File: src/rtl/arb_pkg.sv
// Shared types and sizes for the 4-way round-robin arbiter.
package arb_pkg;

  localparam int unsigned N_REQ = 4;
  localparam int unsigned ID_W  = 2;

  typedef enum logic {
    IDLE = 1'b0,
    BUSY = 1'b1
  } state_t;

endpackage

File: src/rtl/rr_prio_enc4.sv
// Round-robin winner search: scans ptr+1, ptr+2, ptr+3, ptr and picks the first set request.
module rr_prio_enc4
  import arb_pkg::*;
(
  input  logic [N_REQ-1:0] req,
  input  logic [ID_W-1:0]  ptr,
  output logic [ID_W-1:0]  idx,
  output logic             any
);

  always_comb begin
    idx = '0;
    any = 1'b0;
    // 2-bit addition wraps modulo 4, giving the rotating scan order
    for (int unsigned i = 1; i <= N_REQ; i++) begin
      if (!any && req[ptr + ID_W'(i)]) begin
        idx = ptr + ID_W'(i);
        any = 1'b1;
      end
    end
  end

endmodule

File: src/rtl/rr_arb4_ctrl.sv
// Four-requester round-robin arbiter with registered one-hot grant and optional hold-time limit.
module rr_arb4_ctrl
  import arb_pkg::*;
#(
  parameter int unsigned MAX_HOLD = 15,
  parameter int unsigned HOLD_W   = 4
) (
  input  logic             clk,
  input  logic             rst,
  input  logic [N_REQ-1:0] req,
  input  logic             done,
  output logic [N_REQ-1:0] grant,
  output logic [ID_W-1:0]  gnt_id,
  output logic             gnt_valid,
  output logic             timeout
);

  localparam logic [HOLD_W-1:0] HOLD_SAT = '1;
  localparam logic [HOLD_W-1:0] HOLD_LIM = HOLD_W'((MAX_HOLD == 0) ? 0 : MAX_HOLD - 1);

  state_t             state, state_nx;
  logic [N_REQ-1:0]   grant_nx;
  logic [ID_W-1:0]    id_nx, ptr, ptr_nx, win;
  logic [HOLD_W-1:0]  hold, hold_nx;
  logic               to_nx, any, cut, norm;

  rr_prio_enc4 u_enc (
    .req (req),
    .ptr (ptr),
    .idx (win),
    .any (any)
  );

  assign gnt_valid = |grant;

  always_ff @(posedge clk or posedge rst) begin
    if (rst) begin
      state   <= IDLE;
      grant   <= '0;
      gnt_id  <= '0;
      timeout <= 1'b0;
      hold    <= '0;
      ptr     <= ID_W'(N_REQ - 1);
    end else begin
      state   <= state_nx;
      grant   <= grant_nx;
      gnt_id  <= id_nx;
      timeout <= to_nx;
      hold    <= hold_nx;
      ptr     <= ptr_nx;
    end
  end

  always_comb begin
    state_nx = state;
    grant_nx = grant;
    id_nx    = gnt_id;
    ptr_nx   = ptr;
    hold_nx  = hold;
    to_nx    = 1'b0;
    cut      = 1'b0;
    norm     = 1'b0;
    case (state)
      IDLE: begin
        if (any) begin
          state_nx = BUSY;
          grant_nx = N_REQ'(1) << win;
          id_nx    = win;
          ptr_nx   = win;
          hold_nx  = '0;
        end
      end
      BUSY: begin
        cut  = (MAX_HOLD != 0) && (hold == HOLD_LIM);
        norm = done || !req[gnt_id];
        if (norm || cut) begin
          state_nx = IDLE;
          grant_nx = '0;
          id_nx    = '0;
          // a normal release in the same cycle as the limit wins: no pulse
          to_nx    = cut && !norm;
        end else if (hold != HOLD_SAT) begin
          hold_nx = hold + HOLD_W'(1);
        end
      end
      default: state_nx = IDLE;
    endcase
  end

endmodule

File: config.mk
export PLATFORM = asap7
export DESIGN_NAME = rr_arb4_ctrl
export DESIGN_NICKNAME = d
export VERILOG_FILES = /design/src/rtl/arb_pkg.sv /design/src/rtl/rr_prio_enc4.sv /design/src/rtl/rr_arb4_ctrl.sv
export SDC_FILE = /design/constraint.sdc
export NUM_CORES = 1
export LEC_CHECK = 0
export BUFFER_PORTS_ARGS = -buffer_cell BUFx4_ASAP7_75t_R
export CAP_MARGIN = 20
export CORE_UTILIZATION = 40
export CORNER = TC
export CTS_CLUSTER_SIZE = 8
export DETAILED_ROUTE_END_ITERATION = 8
export GPL_TIMING_DRIVEN = 0
export HOLD_SLACK_MARGIN = 6.0
export PLACE_DENSITY_LB_ADDON = 0.12
export SYNTH_ARGS = -nofsm -noshare
export SYNTH_HDL_FRONTEND = slang
export SYNTH_SLANG_ARGS = --single-unit
File: constraint.sdc
# times in ps, capacitances in fF
create_clock -name clk -period 330 [get_ports clk]
set_input_delay 33 -clock clk [delete_from_list [all_inputs] [get_ports clk]]
set_output_delay 33 -clock clk [all_outputs]
set_load 3 [all_outputs]
==> metrics.csv, run 1 <==
metric,value,unit
gpl congestion,0.464,
"Slew Viols, Final",0,
vias per inst,5.16,
clock root buffer,BUFx2,
routed wire length,178,µm
Wirelength per Cell,1.19,µm
Yosys Warn Count,1,
Rows,19,
total track usage,0.0474,
number of cells produced by synthesis,80,
Worst R2R Path Depth,7,
vias in the first global route,775,
Setup TNS,0,ps
critical path class,flip-flop to flip-flop,
Post-CTS Setup Bufs,0,
grt ovf,0,
post-CTS resize count,0,
# diodes,0,
final setup violation count,0,
DRT antenna net count,0,
Pwr Density,16900,mW/mm²
Max VDD drop,6910,µV
PortBufs,14,
first-pass GRT wire length,316,µm
post-synthesis sequential area ratio,0.468,
"commonest non-fill, non-tap cells in the layout","INVx1, DFFASRHQNx1, TIEHIx1, BUFx4",
# IOs,15,
CTS tree,done,
latest clock arrival within the worst-skew pair,42,ps
Die ar.,53.6,µm²
Initial Util,0.417,
TritonCTS Buffers,3,
hpwl dp,149,µm
# hold bufs at CTS,0,
largest net degree at the start of global routing,15,
r2r endpoint,grant[2],
fmax,3570,MHz
Pleak,10.0,nW
Startpoint Class,flip-flop,
Std-Cell Core Area,27.1,µm²
drt drc,0,
R2R Setup Slk,50,ps
Crit. End Element,flip-flop,
CP endpoint,grant[2],
min Tclk post-route,280,ps
RSZ-0062 raised after global routing,false,
wl on M2,66,µm
initial drt markers,23,
Synth Register Bits,14,
total iterations of the first detailed-routing run,2,
worst-path maximum fanout,9,
die width,7.32,µm
max cap viols,0,
die height,7.32,µm
Critical Path Source,gnt_id[0],
Layout area overhead,30.9,%
CTS max path bufs,2,
critical path arrival,304,ps
Synth Cell Area,11.3,µm²
count of unique library cells instantiated by Yosys,21,
final core occ,0.546,
H-Tree Level Count,1,
Synth Area per Inst,0.142,µm²
share of cells above drive strength 1,0.306,
total number of vias,769,
Final Hold Viols,0,
wire length on M3,90,µm
Worst Path Required,354,ps
status,"complete, no violations",
min-delay worst type,input pin to async pin,
Filler Cell Count,184,
R2R Path Start,gnt_id[0],
M4 wire len,15,µm
slew margin rel.,0.613,
Layout Nets,119,
"Reg clk slew, reported paths",26,ps
clk_skew,3.15,ps
Slew @ Worst Pin,124,ps
period utilization,0.849,
"most common cell after layout, fill and taps aside",INVx1,
Clock Sinks,14,
-- layer usage --
| layer | GRT usage | up-vias | part of all wire |
|---|---|---|---|
| M3 | 0.101 | 34 | 0.51 |
| M5 | 0.0189 | 0 | 0.034 |
| M1 | - | 313 | - |
| M2 | 0.0927 | 406 | 0.37 |
| M6 | 0 | 0 | 0 |
| M7 | 0 | - | 0 |
| M4 | 0.0193 | 16 | 0.084 |
-- cell type report --
| class | instances | area, µm² | area share |
|---|---|---|---|
| Sequential cell | 14 | 5.31 | 0.358 |
| Tap cell | 38 | 1.11 | 0.0747 |
| Buffer | 2 | 0.292 | 0.0197 |
| Timing Repair Buffer | 14 | 1.43 | 0.0964 |
| Inverter | 18 | 0.831 | 0.0560 |
| Multi-Input combinational cell | 45 | 4.86 | 0.327 |
| Clock buffer | 4 | 0.394 | 0.0265 |
| Tie cell | 14 | 0.612 | 0.0413 |
-- worst min-delay path by stage --
stage          startpoint   endpoint  cells after the start
2_1_floorplan         rst  gnt_id[0]                      1
3_3_place_gp       ptr[1]     ptr[1]                      1
3_5_place_dp       ptr[1]     ptr[1]                      1
4_1_cts               rst    hold[0]                      2
5_1_grt               rst    timeout                      2
6_report              rst    timeout                      2
-- cell usage after synthesis --
cell	number	area [µm²]
INVx4	1	0.0875
NOR3x1	1	0.160
BUFx6f	2	0.292
AND4x1	1	0.102
DFFASRHQNx1	14	5.31
OAI21x1	7	0.816
INVx1	17	0.744
AO21x1	2	0.175
AND3x1	1	0.0875
NOR2x1	3	0.262
AOI21x1	1	0.117
OR2x2	3	0.262
OA22x2	1	0.146
OR3x1	2	0.175
OR4x1	2	0.204
OAI22x1	5	0.729
TIEHIx1	1	0.0437
AND3x2	1	0.102
AND2x2	1	0.0875
NAND2x1	7	0.612
OA211x2	7	0.816
-- sequential cells by signal (all words and copies together), names as in the netlist --
register  cells
gnt_id        2
hold          4
state         1
timeout       1
grant         4
ptr           2
-- power by group --
part           internal [W]  switching, W   total, W
logic             0.0000628     0.0000638   0.000127
registers         0.0000662     0.0000227  0.0000889
clock network     0.0000194     0.0000159  0.0000353
total              0.000148      0.000102   0.000251
-- critical path, stage by stage, from the launching register on --
cell and delay [ps]:
DFFASRHQNx1 83, NAND2x1 13, OA211x2 37, OR4x1 41, BUFx6f 24, OA22x2 27, BUFx6f 21, OAI22x1 14
-- per-stage QoR --
| stage | setup slack (ps) | area, µm² | cells | total power (W) | hold WS (ps) |
|---|---|---|---|---|---|
| floorplan | 57.3 | 11.9 | 93 | 0.000184 | 41.7 |
| global placement | 49.9 | 14.4 | 145 | 0.000218 | 60.1 |
| detailed placement | 48.2 | 14.4 | 145 | 0.000219 | 59.9 |
| CTS | 48.2 | 14.8 | 149 | 0.000254 | 22.5 |
| global route | 40.5 | 14.8 | 149 | 0.000262 | 24.3 |
| finish | 49.7 | 14.8 | 149 | 0.000251 | 22.4 |
-- kinds of logic after synthesis --
family,count (synthesis),synth area share
compound gates,23,0.247
buf+inv,20,0.0991
other cells,1,0.00386
simple gates,22,0.181
flops,14,0.468
No activity file was read; power rests on OpenSTA's default activity.
==> run 2, diff against run 1 <==
Settings changed: ABC_AREA set to 1.
Clock period 330 ps to 280 ps, I/O delays scaled along.
==> metrics.csv, run 2 <==
metric,value,unit
gpl congestion,0.491,
drt drc,0,
H-Tree Level Count,1,
Worst Path Required,305,ps
Setup WS post-layout,-3.84,ps
Startpoint Class,flip-flop,
Pleak,15.0,nW
total iterations of the first detailed-routing run,4,
period utilization,1.01,
latest clock arrival within the worst-skew pair,43,ps
# hold bufs at CTS,0,
Max VDD drop,6170,µV
vias per inst,5.23,
synth cell count leaders,"NAND2x1, OAI21x1, INVx1",
status,"finished, violations left",
critical path class,flip-flop to flip-flop,
Crit. End Element,flip-flop,
Layout Nets,175,
GR Layer Usage M2,0.126,
# diodes,0,
clk_skew,3.58,ps
Place WS,-17.2,ps
total track usage,0.0532,
PortBufs,14,
"Slew Viols, Final",0,
number of cells produced by synthesis,133,
Area contributors post-synth,"DFFASRHQNx1, OAI21x1, NAND2x1, AOI21x1, NOR2x1",
die height,8.50,µm
Die ar.,72.3,µm²
Pwr Density,24700,mW/mm²
fmax,3520,MHz
M4 Track Usage GR,0.0262,
top_reg_cell synth,DFFASRHQNx1,
Yosys Warn Count,1,
failing checks,negative setup slack,
Wirelength per Cell,1.28,µm
Largest regs,"grant: 4 flops, hold: 4 flops",
"commonest non-fill, non-tap cells in the layout","NAND2x1, OAI21x1, INVx1",
max cap viols,0,
Total Power,0.000522,W
hpwl dp,227,µm
CTS tree,done,
min-delay worst type,input pin to flip-flop,
TritonCTS Buffers,3,
ys async rst share,1.00,
largest net degree at the start of global routing,15,
"area leader, netlist",DFFASRHQNx1,
DRT antenna net count,0,
share of cells above drive strength 1,0.275,
most frequent cell after synthesis,NAND2x1,
"Reg clk slew, reported paths",26,ps
finished layout cell area,21.1,µm²
first-pass GRT wire length,479,µm
Initial Util,0.424,
Filler Cell Count,238,
GR peak layer,M2,
Std-Cell Core Area,39.9,µm²
clock root buffer,BUFx2,
final core occ,0.530,
Synth Area per Inst,0.127,µm²
# IOs,15,
final setup violation count,7,
grt ovf,0,
slew margin rel.,0.596,
min Tclk post-route,284,ps
placed cell area,20.3,µm²
vias in the first global route,1078,
total number of vias,1114,
Setup TNS,-17.4,ps
critical path arrival,309,ps
Layout area overhead,25.0,%
count of unique library cells instantiated by Yosys,25,
RSZ-0062 raised after global routing,true,
die width,8.50,µm
Synth Cell Area,16.9,µm²
worst-path maximum fanout,10,
Slew @ Worst Pin,129,ps
Rows,23,
post-synthesis sequential area ratio,0.314,
Clock Sinks,14,
CTS max path bufs,2,
initial drt markers,2,
Final Hold Viols,0,
Synth top area share,0.314,
routed wire length,272,µm
Synth Register Bits,14,
grt M3 use,0.0990,
==> run 2: worst max-delay path: stages (launching register included) <==
cell and delay, ps:
DFFASRHQNx1 64, BUFx12 34, BUFx12f 22, NAND2x1 15
AOI21x1 16, NOR2x2 17, INVx2 13, OR2x2 25
AOI21x1 20, NAND2x2 20, OAI21x1 15
==> run 2: area by class of cell <==
class / count / area, µm² / area share
flip-flops and latches: 14 / 5.31 / 0.251
tie cells: 14 / 0.612 / 0.0290
repair buffers: 17 / 1.69 / 0.0800
inverters: 23 / 1.08 / 0.0510
well taps: 46 / 1.34 / 0.0634
multi-input cells: 90 / 9.89 / 0.468
plain buffers: 5 / 0.831 / 0.0393
clock buffers: 4 / 0.394 / 0.0186
==> run 2: report_power, final <==
part / internal [W] / switching [W] / total (W) / leakage (nW)
clock: 0.0000229 / 0.0000192 / 0.0000421 / 0.443
sequential: 0.0000781 / 0.0000126 / 0.0000907 / 2.21
combinational: 0.000153 / 0.000236 / 0.000389 / 12.4
total: 0.000254 / 0.000267 / 0.000522 / 15.0
==> run 2: worst paths after layout <==
path / start / end / slack [ps] / cells past startpoint
setup / recovery: ptr[0] / grant[3] / -4 / 10
hold / removal: done / timeout / 13 / 3
setup reg to reg: ptr[0] / grant[3] / -4 / 10
hold reg to reg: gnt_id[1] / gnt_id[1] / 57 / 1
max in group asynchronous: rst / ptr[0] / 200 / 2
min in group asynchronous: rst / grant[3] / 18 / 2
==> run 2: stage by stage <==
step	std cells	hold WS, ps
CTS	211	13.5
detailed placement	206	57.4
global placement	206	57.6
finish	213	12.8
floorplan	146	36.7
global route	213	11.0
==> run 2: what timing repair did <==
action                                  4_1_cts  5_1_grt
endpoints found under the setup margin        8       12
pin swaps                                     3        5
setup buffers                                 1        2
gates cloned                                  0        0
endpoints found under the hold margin         0        0
resized for setup                             3        4
==> run 2: cell families after synthesis <==
| family | share of synthesized area |
|---|---|
| and+or+nand+nor | 0.310 |
| xor gates and xnor gates | 0.0198 |
| AOI/OAI and AO/OA | 0.244 |
| buffers and inverters | 0.109 |
| DFF | 0.314 |
| other | 0.00259 |
==> run 2: routing by layer <==
layer / vias up / routed length (µm)
M1: 467 / -
M2: 606 / 121
M3: 37 / 125
M4: 4 / 22
M5: 0 / 3
M6: 0 / 0
M7: - / 0
==> run 3, diff against run 2 <==
Settings changed: BUFFER_PORTS_ARGS -buffer_cell BUFx4_ASAP7_75t_R to unset, DONT_BUFFER_PORTS set to 1.
==> metrics.csv, run 3 (synthesis results as in run 2) <==
metric,value,unit
Initial Util,0.424,
hpwl dp,231,µm
power share of the sequential group,0.178,
Largest regs,"grant: 4 flops, hold: 4 flops",
CTS max path bufs,2,
vias per inst,5.55,
share of cells above drive strength 1,0.234,
Crit. End Element,flip-flop,
period utilization,1.02,
gpl congestion,0.484,
"commonest non-fill, non-tap cells in the layout","NAND2x1, OAI21x1, INVx1, DFFASRHQNx1, TIEHIx1",
Die ar.,72.3,µm²
Pwr Density,25700,mW/mm²
Critical Path Source,ptr[0],
Setup TNS,-19.3,ps
"most used cell, CP",OAI21x1,
Layout area overhead,17.9,%
worst-path maximum fanout,10,
Worst Min Path Start,done,
PortBufs,0,
fmax,3520,MHz
Wirelength per Cell,1.40,µm
placed cell area,18.8,µm²
status,"finished, violations left",
first-pass GRT wire length,469,µm
DRT antenna net count,0,
# diodes,0,
"Slew Viols, Final",0,
peak per-stage delay on the critical path,64,ps
Max VDD drop,6620,µV
total number of vias,1132,
RSZ-0062 raised after global routing,true,
min-delay worst type,input pin to flip-flop,
Int Pwr,0.000245,W
clk_skew,3.51,ps
CTS tree,done,
Worst Path Required,319,ps
finished layout cell area,19.9,µm²
die width,8.50,µm
critical path arrival,323,ps
total iterations of the first detailed-routing run,2,
Clock Sinks,14,
total track usage,0.0535,
crit path max-delay cell type,DFFASRHQNx1,
initial drt markers,1,
# IOs,15,
max cap viols,0,
final core occ,0.500,
clock share of power,0.083,
die height,8.50,µm
"delay-heaviest family, CP",buffers and inverters,
H-Tree Level Count,1,
critical path class,flip-flop to flip-flop,
Pleak,12.9,nW
Layout Nets,166,
clock root buffer,BUFx2,
final setup violation count,7,
Logic pwr share,0.740,
"Reg clk slew, reported paths",25,ps
slew margin rel.,0.595,
Setup WS post-layout,-4.29,ps
largest net degree at the start of global routing,15,
grt ovf,0,
Filler Cell Count,227,
min Tclk post-route,284,ps
Sw Share,0.521,
TritonCTS Buffers,3,
Startpoint Class,flip-flop,
Total Power,0.000512,W
vias in the first global route,1031,
failing checks,negative setup slack,
R2R Path Start,ptr[0],
Switch Pwr,0.000267,W
Final Hold Viols,0,
latest clock arrival within the worst-skew pair,43,ps
drt drc,0,
crit-path cells,BUFx12 > BUFx12f > OAI21x1 > BUFx3 > BUFx3 > NOR2x1 > NAND2x1 > OAI21x1 > OAI21x1 > OAI21x1,
routed wire length,286,µm
Std-Cell Core Area,39.9,µm²
Slew @ Worst Pin,130,ps
Rows,23,
WP buf/inv,4,
## run 3: cell count changes in the layout (fill, tap and decap cells not counted), sizes merged
cell,change
BUF,-9
## run 3: worst register-to-register path: stages (launching register included)
cell and delay, ps:
DFFASRHQNx1 64, BUFx12 33, BUFx12f 23, OAI21x1 23
BUFx3 23, BUFx3 16, NOR2x1 10, NAND2x1 27
OAI21x1 18, OAI21x1 27, OAI21x1 17
## run 3: area by class of cell
| class | instances | area, µm² | share of cell area |
|---|---|---|---|
| Tap cell | 46 | 1.34 | 0.0673 |
| Inverter | 23 | 1.08 | 0.0541 |
| Tie cell | 14 | 0.612 | 0.0307 |
| Multi-Input combinational cell | 90 | 9.78 | 0.490 |
| Buffer | 4 | 0.685 | 0.0344 |
| Clock buffer | 4 | 0.394 | 0.0197 |
| Timing Repair Buffer | 9 | 0.744 | 0.0373 |
| Sequential cell | 14 | 5.31 | 0.266 |
## run 3: what timing repair did
action,CTS,global route
pin swaps,4,4
resized for setup,4,0
endpoints found under the setup margin,7,12
setup buffers,2,4
endpoints found under the hold margin,13,1
hold buffers,2,1
## run 3: layer usage
layer | wire (µm) | up-vias | GRT usage
M1 | - | 449 | -
M4 | 29 | 8 | 0.0256
M3 | 128 | 52 | 0.100
M2 | 122 | 623 | 0.123
M6 | 0 | 0 | 0
M7 | 0 | - | 0
M5 | 6 | 0 | 0.0138
## run 3: worst paths after layout
check	to	slack, ps	depth (start not counted)
setup reg to reg	gnt_id[1]	-4	10
setup / recovery	gnt_id[1]	-4	10
max in group asynchronous	ptr[0]	207	2
hold reg to reg	hold[3]	57	1
min in group asynchronous	hold[3]	10	2
hold / removal	timeout	7	3
## run 3: power by group through the flow
| stage | clock network [W] | registers, W | logic (W) |
|---|---|---|---|
| 2_1_floorplan | 0 | 0.0000920 | 0.000327 |
| 6_report | 0.0000424 | 0.0000910 | 0.000379 |
| 4_1_cts | 0.0000433 | 0.0000911 | 0.000367 |
| 3_3_place_gp | 0 | 0.0000930 | 0.000351 |
| 5_1_grt | 0.0000447 | 0.0000921 | 0.000398 |
| 3_5_place_dp | 0 | 0.0000938 | 0.000354 |
## run 3: through the flow
| step | cells | hold WS, ps | worst slack [ps] |
|---|---|---|---|
| floorplan | 146 | 36.7 | 1.57 |
| global placement | 192 | 41.5 | -16.7 |
| detailed placement | 192 | 41.6 | -18.6 |
| CTS | 199 | 6.32 | -1.29 |
| global route | 204 | 6.96 | -15.0 |
| finish | 204 | 6.86 | -4.29 |
